File: src/rtl/sk6812_pkg.sv
// Shared definitions for the SK6812 LED chain driver: timing helpers, palette,
// state encoding and word width. Optional feature macro: SK6812_RGBW_EN
// (32-bit GRBW words instead of 24-bit GRB words).
package sk6812_pkg;

`ifdef SK6812_RGBW_EN
  localparam int unsigned WORD_W = 32;
`else
  localparam int unsigned WORD_W = 24;
`endif
  localparam int unsigned BIT_W = $clog2(WORD_W);

  typedef enum logic {
    S_GAP,
    S_BIT
  } state_t;

  // Pulse durations in nanoseconds.
  localparam int unsigned BIT_NS = 1200;
  localparam int unsigned T0H_NS = 300;
  localparam int unsigned T1H_NS = 600;
  localparam int unsigned RST_NS = 80000;

  // round(clk_hz * ns * 1e-9) in 64-bit integer arithmetic.
  function automatic int unsigned cyc_ns(input int unsigned clk_hz, input int unsigned ns);
    return 32'((64'(clk_hz) * 64'(ns) + 64'd500_000_000) / 64'd1_000_000_000);
  endfunction

  localparam int unsigned DEF_CLK_HZ = 50_000_000;
  localparam int unsigned BIT_CYC = cyc_ns(DEF_CLK_HZ, BIT_NS);
  localparam int unsigned T0H_CYC = cyc_ns(DEF_CLK_HZ, T0H_NS);
  localparam int unsigned T1H_CYC = cyc_ns(DEF_CLK_HZ, T1H_NS);
  localparam int unsigned RST_CYC = cyc_ns(DEF_CLK_HZ, RST_NS);

  // Palette entries as GRB.
  localparam logic [23:0] PALETTE [8] = '{
    24'h00FF00, 24'hFF0000, 24'h0000FF, 24'hFFFF00,
    24'hFF00FF, 24'h00FFFF, 24'hFFFFFF, 24'h000000
  };

  // Full serial word for a palette index; white also lights the W channel.
  function automatic logic [WORD_W-1:0] palette_word(input logic [2:0] idx);
`ifdef SK6812_RGBW_EN
    return {PALETTE[idx], (idx == 3'd6) ? 8'hFF : 8'h00};
`else
    return PALETTE[idx];
`endif
  endfunction

endpackage

File: src/rtl/sk6812_tx.sv
// Bit serialiser: shapes one SK6812 slot from the selected word bit and the
// slot cycle counter; the pin is driven straight from a flop.
module sk6812_tx
  import sk6812_pkg::*;
#(
  parameter int unsigned CNT_W   = 12,
  parameter int unsigned T0H_LEN = 15,
  parameter int unsigned T1H_LEN = 30
) (
  input  logic              clk,
  input  logic              rst,
  input  logic              active,
  input  logic [WORD_W-1:0] word,
  input  logic [BIT_W-1:0]  bit_idx,
  input  logic [CNT_W-1:0]  slot_cnt,
  output logic              dout
);

  logic [BIT_W-1:0] sel;
  logic             bit_val;
  logic [CNT_W-1:0] high_len;

  // MSB-first bit select and high-time for the current slot.
  always_comb begin
    sel      = BIT_W'(WORD_W - 1) - bit_idx;
    bit_val  = word[sel];
    high_len = bit_val ? CNT_W'(T1H_LEN) : CNT_W'(T0H_LEN);
  end

  // Registered pin level; high for the leading part of each active slot.
  always_ff @(posedge clk or posedge rst) begin
    if (rst) dout <= 1'b0;
    else     dout <= active && (slot_cnt < high_len);
  end

endmodule

File: src/rtl/sk6812_led_top.sv
// SK6812 chain driver: walks gap and bit slots, owns LED/frame/step counters
// and the palette lookup, and feeds sk6812_tx. Optional feature macro:
// SK6812_RGBW_EN (32-bit GRBW words).
module sk6812_led_top
  import sk6812_pkg::*;
#(
  parameter int unsigned CLK_HZ    = 50_000_000,
  parameter int unsigned NUM_LEDS  = 8,
  parameter int unsigned FRAME_DIV = 64
) (
  input  logic sys_clk,
  input  logic sys_rst,
  output logic led_dout
);

  localparam int unsigned BIT_LEN = cyc_ns(CLK_HZ, BIT_NS);
  localparam int unsigned T0H_LEN = cyc_ns(CLK_HZ, T0H_NS);
  localparam int unsigned T1H_LEN = cyc_ns(CLK_HZ, T1H_NS);
  localparam int unsigned GAP_LEN = cyc_ns(CLK_HZ, RST_NS);
  localparam int unsigned CNT_MAX = (GAP_LEN > BIT_LEN) ? GAP_LEN : BIT_LEN;
  localparam int unsigned CNT_W   = (CNT_MAX > 2) ? $clog2(CNT_MAX) : 1;
  localparam int unsigned FRM_W   = (FRAME_DIV > 1) ? $clog2(FRAME_DIV) : 1;

  state_t            state, state_n;
  logic [CNT_W-1:0]  cnt, cnt_n;
  logic [BIT_W-1:0]  bit_idx, bit_idx_n;
  logic [7:0]        led_idx, led_idx_n;
  logic [FRM_W-1:0]  frame_cnt, frame_cnt_n;
  logic [2:0]        step, step_n;
  logic [WORD_W-1:0] word;

  // Colour of the LED being sent, rotated by the animation step.
  assign word = palette_word(3'(led_idx[2:0] + step));

  // State and counter registers.
  always_ff @(posedge sys_clk or posedge sys_rst) begin
    if (sys_rst) begin
      state     <= S_GAP;
      cnt       <= '0;
      bit_idx   <= '0;
      led_idx   <= '0;
      frame_cnt <= '0;
      step      <= '0;
    end else begin
      state     <= state_n;
      cnt       <= cnt_n;
      bit_idx   <= bit_idx_n;
      led_idx   <= led_idx_n;
      frame_cnt <= frame_cnt_n;
      step      <= step_n;
    end
  end

  // Next-state: gap countdown, back-to-back bit slots, frame/step advance.
  always_comb begin
    state_n     = state;
    cnt_n       = cnt + CNT_W'(1);
    bit_idx_n   = bit_idx;
    led_idx_n   = led_idx;
    frame_cnt_n = frame_cnt;
    step_n      = step;
    case (state)
      S_GAP: begin
        if (cnt == CNT_W'(GAP_LEN - 1)) begin
          state_n   = S_BIT;
          cnt_n     = '0;
          bit_idx_n = '0;
          led_idx_n = '0;
        end
      end
      S_BIT: begin
        if (cnt == CNT_W'(BIT_LEN - 1)) begin
          cnt_n = '0;
          if (bit_idx == BIT_W'(WORD_W - 1)) begin
            bit_idx_n = '0;
            if (led_idx == 8'(NUM_LEDS - 1)) begin
              state_n   = S_GAP;
              led_idx_n = '0;
              if (frame_cnt == FRM_W'(FRAME_DIV - 1)) begin
                frame_cnt_n = '0;
                step_n      = step + 3'd1;
              end else begin
                frame_cnt_n = frame_cnt + FRM_W'(1);
              end
            end else begin
              led_idx_n = led_idx + 8'd1;
            end
          end else begin
            bit_idx_n = bit_idx + BIT_W'(1);
          end
        end
      end
      default: state_n = S_GAP;
    endcase
  end

  sk6812_tx #(
    .CNT_W  (CNT_W),
    .T0H_LEN(T0H_LEN),
    .T1H_LEN(T1H_LEN)
  ) u_tx (
    .clk     (sys_clk),
    .rst     (sys_rst),
    .active  (state == S_BIT),
    .word    (word),
    .bit_idx (bit_idx),
    .slot_cnt(cnt),
    .dout    (led_dout)
  );

endmodule

File: config.mk
export PLATFORM = asap7
export DESIGN_NAME = sk6812_led_top
export DESIGN_NICKNAME = d
export VERILOG_FILES = /design/src/rtl/sk6812_pkg.sv /design/src/rtl/sk6812_tx.sv /design/src/rtl/sk6812_led_top.sv
export SDC_FILE = /design/constraint.sdc
export NUM_CORES = 1
export LEC_CHECK = 0
export BUFFER_PORTS_ARGS = -buffer_cell BUFx4_ASAP7_75t_R
export CORE_MARGIN = 1.5
export CORE_UTILIZATION = 45
export CORNER = TC
export DETAILED_ROUTE_END_ITERATION = 10
export HOLD_SLACK_MARGIN = 5.0
export PLACE_DENSITY = 0.69
export REMOVE_ABC_BUFFERS = 1
export SYNTH_ARGS = -nofsm -noshare
export SYNTH_HDL_FRONTEND = slang
export SYNTH_SLANG_ARGS = --single-unit
File: constraint.sdc
# times in ps, capacitances in fF
create_clock -name sys_clk -period 354 [get_ports sys_clk]
set_clock_uncertainty 15 [all_clocks]
set_input_delay 17.7 -clock sys_clk [delete_from_list [all_inputs] [get_ports sys_clk]]
set_output_delay 17.7 -clock sys_clk [all_outputs]
set_load 1 [all_outputs]
==> results.txt, run 1 <==
outcome -> completed
nets@finish -> 260
Crit path max-delay family -> simple AND/OR/NAND/NOR gates
CTS sink count -> 36
Final Core Density -> 55.80%
Syn Area/Cell -> 0.1518 sq um
Residual DRC -> 0
share of cells above drive strength 1 -> 31.40%
Worst-Margin Slew -> 105.2 ps
CTS Buffer Depth -> 2
arrival time worst endpoint -> 361 ps
max cap viols -> 0
Final setup viols -> 0
max-slew violations -> 0
H-tree depth -> 2
setup tns final -> 0 ps
worst-skew pair later-pin latency -> 52 ps
I/O Pins -> 3
Mapped Cells -> 195
Die Wd -> 11.11 um
Die Height -> 11.11 um
Critical Path RT -> 375 ps
crit end category -> flip-flop
1st-pass router iterations -> 3
crit path max fanout -> 7
# port buffers -> 2
LEAKAGE -> 29.43 nW
WL/cell -> 1.383 um
# diodes -> 0
CTS resizes -> 0
crit path time final -> 339.6 ps
DRT iter0 DRCs -> 30
synthesized flop and latch total -> 36
most frequent cells in the layout -> 36 x DFFASRHQNx1, 36 x TIEHIx1, 25 x BUFx3
area leader, netlist -> DFFASRHQNx1
CP Launch Type -> flip-flop
Mapped Area -> 29.60 sq um
Max stage delay cell, worst path -> DFFASRHQNx1
endpoints failing hold -> 0
Synth cell types -> 28
WL final -> 437 um
die area -> 123.4 sq um
Congestion Overflow GR -> 0
Total Power -> 0.0001403 W
FP Rows -> 29
largest net degree at the start of global routing -> 37
WS Path Type -> flip-flop to flip-flop
register area share after synthesis -> 46.11%
Max Freq -> 2945 MHz
Hold Crit Class -> input port to asynchronous set/reset pin
Final ANT Viol Nets -> 0
total CTS buffers -> 5
GRT Overall Usage -> 4.680%
unrepaired setup endpoints after global routing -> false
PwrDens -> 3992 mW/mm^2
CTS clock-pin slew for the worst setup and hold paths -> 32 ps
worst path bufs/invs -> 0
Initial Util -> 46.98%
Final GP Congestion -> 0.5375
CTS root buf -> BUFx2
P&R area growth vs syn -> 18.77%
Synth top area share -> 46.11%
fin crit share -> 95.93%
maximum vdd drop -> 1.491 mV
top cells by area, synth -> DFFASRHQNx1 46%, OR3x1 5.6%, OAI21x1 5.5%
Final HPWL DP -> 343.4 um
vias in the first global route -> 1767
first-pass GRT wire length -> 767 um
max incr delay on CP -> 69 ps
CTS tree -> built
crit path cell chain -> OR4x1 -> OR3x1 -> OR3x2 -> OR3x1 -> OR4x1 -> XOR2x2
Via density -> 5.956
Ys Warns -> 1
Slew Limit Headroom -> 67.12%
vias -> 1882
CORE AREA -> 63.00 sq um
[Yosys cell counts]
cell and instances:
NAND3x1 2, BUFx6f 3, NAND2x1 13, AO32x1 1
INVx1 16, OA211x2 3, AOI21x1 1, OR3x1 19
OR3x2 1, TIEHIx1 1, XOR2x2 9, AND2x2 9
BUFx3 1, OR4x1 7, OA21x2 7, AND4x1 1
OR2x2 7, NOR2x1 9, BUFx2 4, OAI21x1 14
DFFASRHQNx1 36, NOR3x1 1, AND3x1 8, FAx1 1
AO21x1 6, XNOR2x2 9, OAI22x1 2, OR5x1 4
[path summary, 6_finish.rpt]
| check | start | to | slack, ps | depth (start not counted) |
|---|---|---|---|---|
| min in group sys_clk | led_idx[2] | led_idx[2] | 47 | 1 |
| max reg2reg | cnt[1] | step[2] | 14 | 6 |
| min reg2reg | led_idx[2] | led_idx[2] | 47 | 1 |
| min | sys_rst | frame_cnt[0] | 8 | 4 |
| max | cnt[1] | step[2] | 14 | 6 |
| max in group asynchronous | sys_rst | cnt[5] | 285 | 4 |
[per-stage QoR]
| step | setup WS (ps) | instance area, sq um | hold WS (ps) | instances |
|---|---|---|---|---|
| finish | 14.42 | 35.15 | 7.858 | 316 |
| global route | 7.792 | 35.15 | 9.534 | 316 |
| CTS | 14.37 | 35.15 | 8.304 | 316 |
| detailed placement | 20.71 | 34.39 | 48.94 | 307 |
| global placement | 21.95 | 34.39 | 47.75 | 307 |
| floorplan | -43.18 | 30.31 | 42.79 | 222 |
[final cells by class]
cell class / count / area, sq um
Clock buffer: 8 / 0.6853
Sequential cell: 36 / 13.65
Timing Repair Buffer: 28 / 2.464
Fill cell: 327 / 27.85
Tap cell: 58 / 1.691
Multi-Input combinational cell: 134 / 14.39
Inverter: 16 / 0.6998
Tie cell: 36 / 1.575
[tightest hold or removal path, delay by kind of cell]
family / cells / cell delay, ps
buffers and inverters: 4 / 95
[sequential cells by signal (all words and copies together) (netlist names)]
| register | cells |
|---|---|
| led_idx | 8 |
| u_tx.dout | 1 |
| cnt | 12 |
| state | 1 |
| step | 3 |
| frame_cnt | 6 |
| bit_idx | 5 |
[repair_timing]
item / CTS / global route
hold endpoints to repair: 36 / 0
endpoints found under the setup margin: 0 / 0
hold buffers: 1 / 0
setup buffers: 0 / 0
[power by group]
part	internal, W	switching (W)
clock network	0.0000293	0.0000378
registers	0.0000674	0
logic	0.000000645	0.00000510
total	0.0000974	0.0000429
[cells by family after synthesis]
kind of cell               Yosys count  synth area share [%]
AOI/OAI and AO/OA                   34                 12.66
xor gates and xnor gates            18                 9.754
adders and majority gates            1                0.6897
buffers and inverters               24                 5.123
DFF                                 36                 46.11
other                                1                0.1478
and+or+nand+nor                     81                 25.52
[metal layers]
metal	wire length [um]	track usage [%]
M5	6	1.113
M3	224	9.563
M6	0	0
M4	26	1.470
M7	0	0
M2	179	10.50
Power figures use the tool's default switching activity.
==> run 2, diff against run 1 <==
SYNTH_HIERARCHICAL = 1   (was unset)
SYNTH_MINIMUM_KEEP_SIZE = 0   (was unset)
==> results.txt, run 2 <==
nets@finish -> 321
combinational share of power -> 4.5%
reg-to-reg endpoint -> u_tx/dout
Mapped Cells -> 256
CTS tree -> built
FP Rows -> 32
Final HPWL DP -> 398.2 um
Mapped Area -> 34.67 sq um
Final GP Congestion -> 0.5276
P_int -> 0.00009710 W
PwrDens -> 3599 mW/mm^2
worst-skew pair later-pin latency -> 55 ps
number of flip-flops in the largest register -> 12
vias in the first global route -> 2194
Final ANT Viol Nets -> 0
P&R area growth vs syn -> 16.57%
unrepaired setup endpoints after global routing -> true
crit path max fanout -> 7
Congestion Overflow GR -> 0
Critical Path RT -> 375 ps
Reg2Reg Setup Slack -> -75 ps
Placed Area -> 39.29 sq um
WL final -> 536 um
maximum vdd drop -> 1.225 mV
H-tree depth -> 2
die area -> 138.7 sq um
synthesized flop and latch total -> 36
post-synthesis simple-gate area fraction -> 28.13%
Largest Register -> cnt
crit path time final -> 429.4 ps
CP Launch Type -> flip-flop
LEAKAGE -> 35.08 nW
Post-synth top cells -> 38 x INVx1, 36 x DFFASRHQNx1, 20 x NAND2x1, 20 x OR3x1, 15 x AO21x1
compound-cell area share of the yosys netlist -> 15.39%
clock network fraction of design power -> 49.2%
Die Height -> 11.78 um
Worst-Margin Slew -> 107.5 ps
outcome -> complete, but fails checks
Final WS setup -> -75.43 ps
# port buffers -> 2
post-synthesis xor/xnor area fraction -> 7.906%
filler cell count -> 418
commonest non-fill, non-tap cell in the layout -> INVx1
sw power -> 0.00004831 W
crit end category -> flip-flop
Critical Path Sink -> u_tx/dout
Hold Crit Class -> input port to asynchronous set/reset pin
Crit. Startpoint -> led_idx[0]
CTS sink count -> 36
CORE AREA -> 75.58 sq um
max-slew violations -> 0
GRT Overall Usage -> 5.074%
register area share after synthesis -> 39.36%
Slew Limit Headroom -> 66.41%
largest net degree at the start of global routing -> 36
1st-pass router iterations -> 3
reg2reg start -> led_idx[0]
post-route cell area -> 40.42 sq um
Residual DRC -> 0
WS Path Type -> flip-flop to flip-flop
main combinational cell family by area after synthesis -> simple AND/OR/NAND/NOR gates
max cap viols -> 0
Post-synth ARST share -> 100.0%
Max Freq -> 2329 MHz
final std cells w/o fill -> 383
adder-cell area share of the yosys netlist -> 0.5887%
Synth Flop Type -> DFFASRHQNx1
Synth top area share -> 39.36%
CTS root buf -> BUFx2
WL/cell -> 1.399 um
Initial Util -> 45.87%
DRT iter0 DRCs -> 77
total CTS buffers -> 5
top cells by area, synth -> DFFASRHQNx1 39%, NAND2x1 5.0%, OR3x1 5.0%
Top Registers -> cnt (12), led_idx (8), frame_cnt (6)
most common cell in the netlist -> INVx1
setup tns final -> -75.43 ps
arrival time worst endpoint -> 451 ps
# diodes -> 0
endpoints failing hold -> 0
Final setup viols -> 1
most frequent cells in the layout -> 37 x INVx1, 36 x DFFASRHQNx1, 36 x TIEHIx1
area leader, netlist -> DFFASRHQNx1
I/O Pins -> 3
first-pass GRT wire length -> 941 um
Via density -> 6.277
Synth cell types -> 34
dpl cells -> 370
vias -> 2404
Die Wd -> 11.78 um
fin crit share -> 121.3%
failing checks -> negative setup slack
CTS Buffer Depth -> 2
share of cells above drive strength 1 -> 26.65%
CTS clock-pin slew for the worst setup and hold paths -> 38 ps
Syn Area/Cell -> 0.1354 sq um
Reg power frac -> 46.3%
Ys Warns -> 33
Switching Share -> 33.21%
Reg2Reg Depth -> 12
[run 2: layer usage]
metal	vias to the layer above	wire length (um)	track usage, %
M1	958	-	-
M2	1369	227	11.95
M3	70	275	10.23
M4	7	25	1.222
M5	0	7	1.259
M6	0	0	0
M7	-	0	0
[run 2: area by class of cell]
class                           count  area, sq um  area share, %
Multi-Input combinational cell    168        18.04          44.62
Sequential cell                    36        13.65          33.77
Timing Repair Buffer               32        2.829          6.999
Tap cell                           64        1.866          4.618
Inverter                           39        1.735          4.293
Tie cell                           36        1.575          3.896
Clock buffer                        6       0.5686          1.407
Clock inverter                      2       0.1604         0.3968
[run 2: power groups by stage]
stage | Clock [W] | Sequential [W] | Combinational [W]
after CTS | 0.0000736 | 0.0000673 | 0.00000644
after detailed placement | 0 | 0.0000699 | 0.00000572
final | 0.0000716 | 0.0000673 | 0.00000653
after global placement | 0 | 0.0000699 | 0.00000570
after global routing | 0.0000767 | 0.0000672 | 0.00000711
after floorplan | 0 | 0.0000699 | 0.00000462
[run 2: how the worst min path moves through the flow]
stage | end | cells past startpoint | from
after CTS | u_tx/dout | 6 | sys_rst
after global routing | u_tx/dout | 6 | sys_rst
after detailed placement | u_tx/dout | 2 | sys_rst
final | u_tx/dout | 6 | sys_rst
after floorplan | u_tx/dout | 1 | sys_rst
after global placement | u_tx/dout | 2 | sys_rst
[run 2: timing repair]
item,CTS,global route
pin swaps,1,0
hold endpoints to repair,36,0
gates resized for setup,1,0
setup buffers,1,0
cloned,0,0
hold buffers,4,0
setup endpoints to repair,2,1
[run 2: logic make-up (layout without fill, tap and decap cells)]
kind of cell             count (synthesis)  after routing
other                                    2             36
buffers and inverters                   50             79
XOR/XNOR                                17             17
flip-flops                              36             36
AO/OA/AOI/OAI                           48             48
adder cells (fa/ha/maj)                  1              1
AND/OR/NAND/NOR                        102            102
[run 2: worst max-delay path: stages (launching register included)]
cell and delay [ps]:
DFFASRHQNx1 67, NOR2x1 19, FAx1 26, XNOR2x2 41, XNOR2x2 30, XOR2x2 29
XOR2x2 44, NAND2x1 11, OA211x2 36, OR3x1 29, AND4x1 17, AO221x1 31
AOI221x1 16
[run 2: stage by stage]
stage                     worst slack (ps)  hold slack, ps  total power [W]  util, %
after floorplan                     -125.3          -14.93       0.00007453        -
after global placement              -71.18           10.88       0.00007560    51.99
after detailed placement            -77.10           10.86       0.00007562    51.99
after CTS                           -75.56           10.68        0.0001473    53.47
after global routing                -91.51           9.416        0.0001510    53.47
final                               -75.43           13.20        0.0001454    53.47
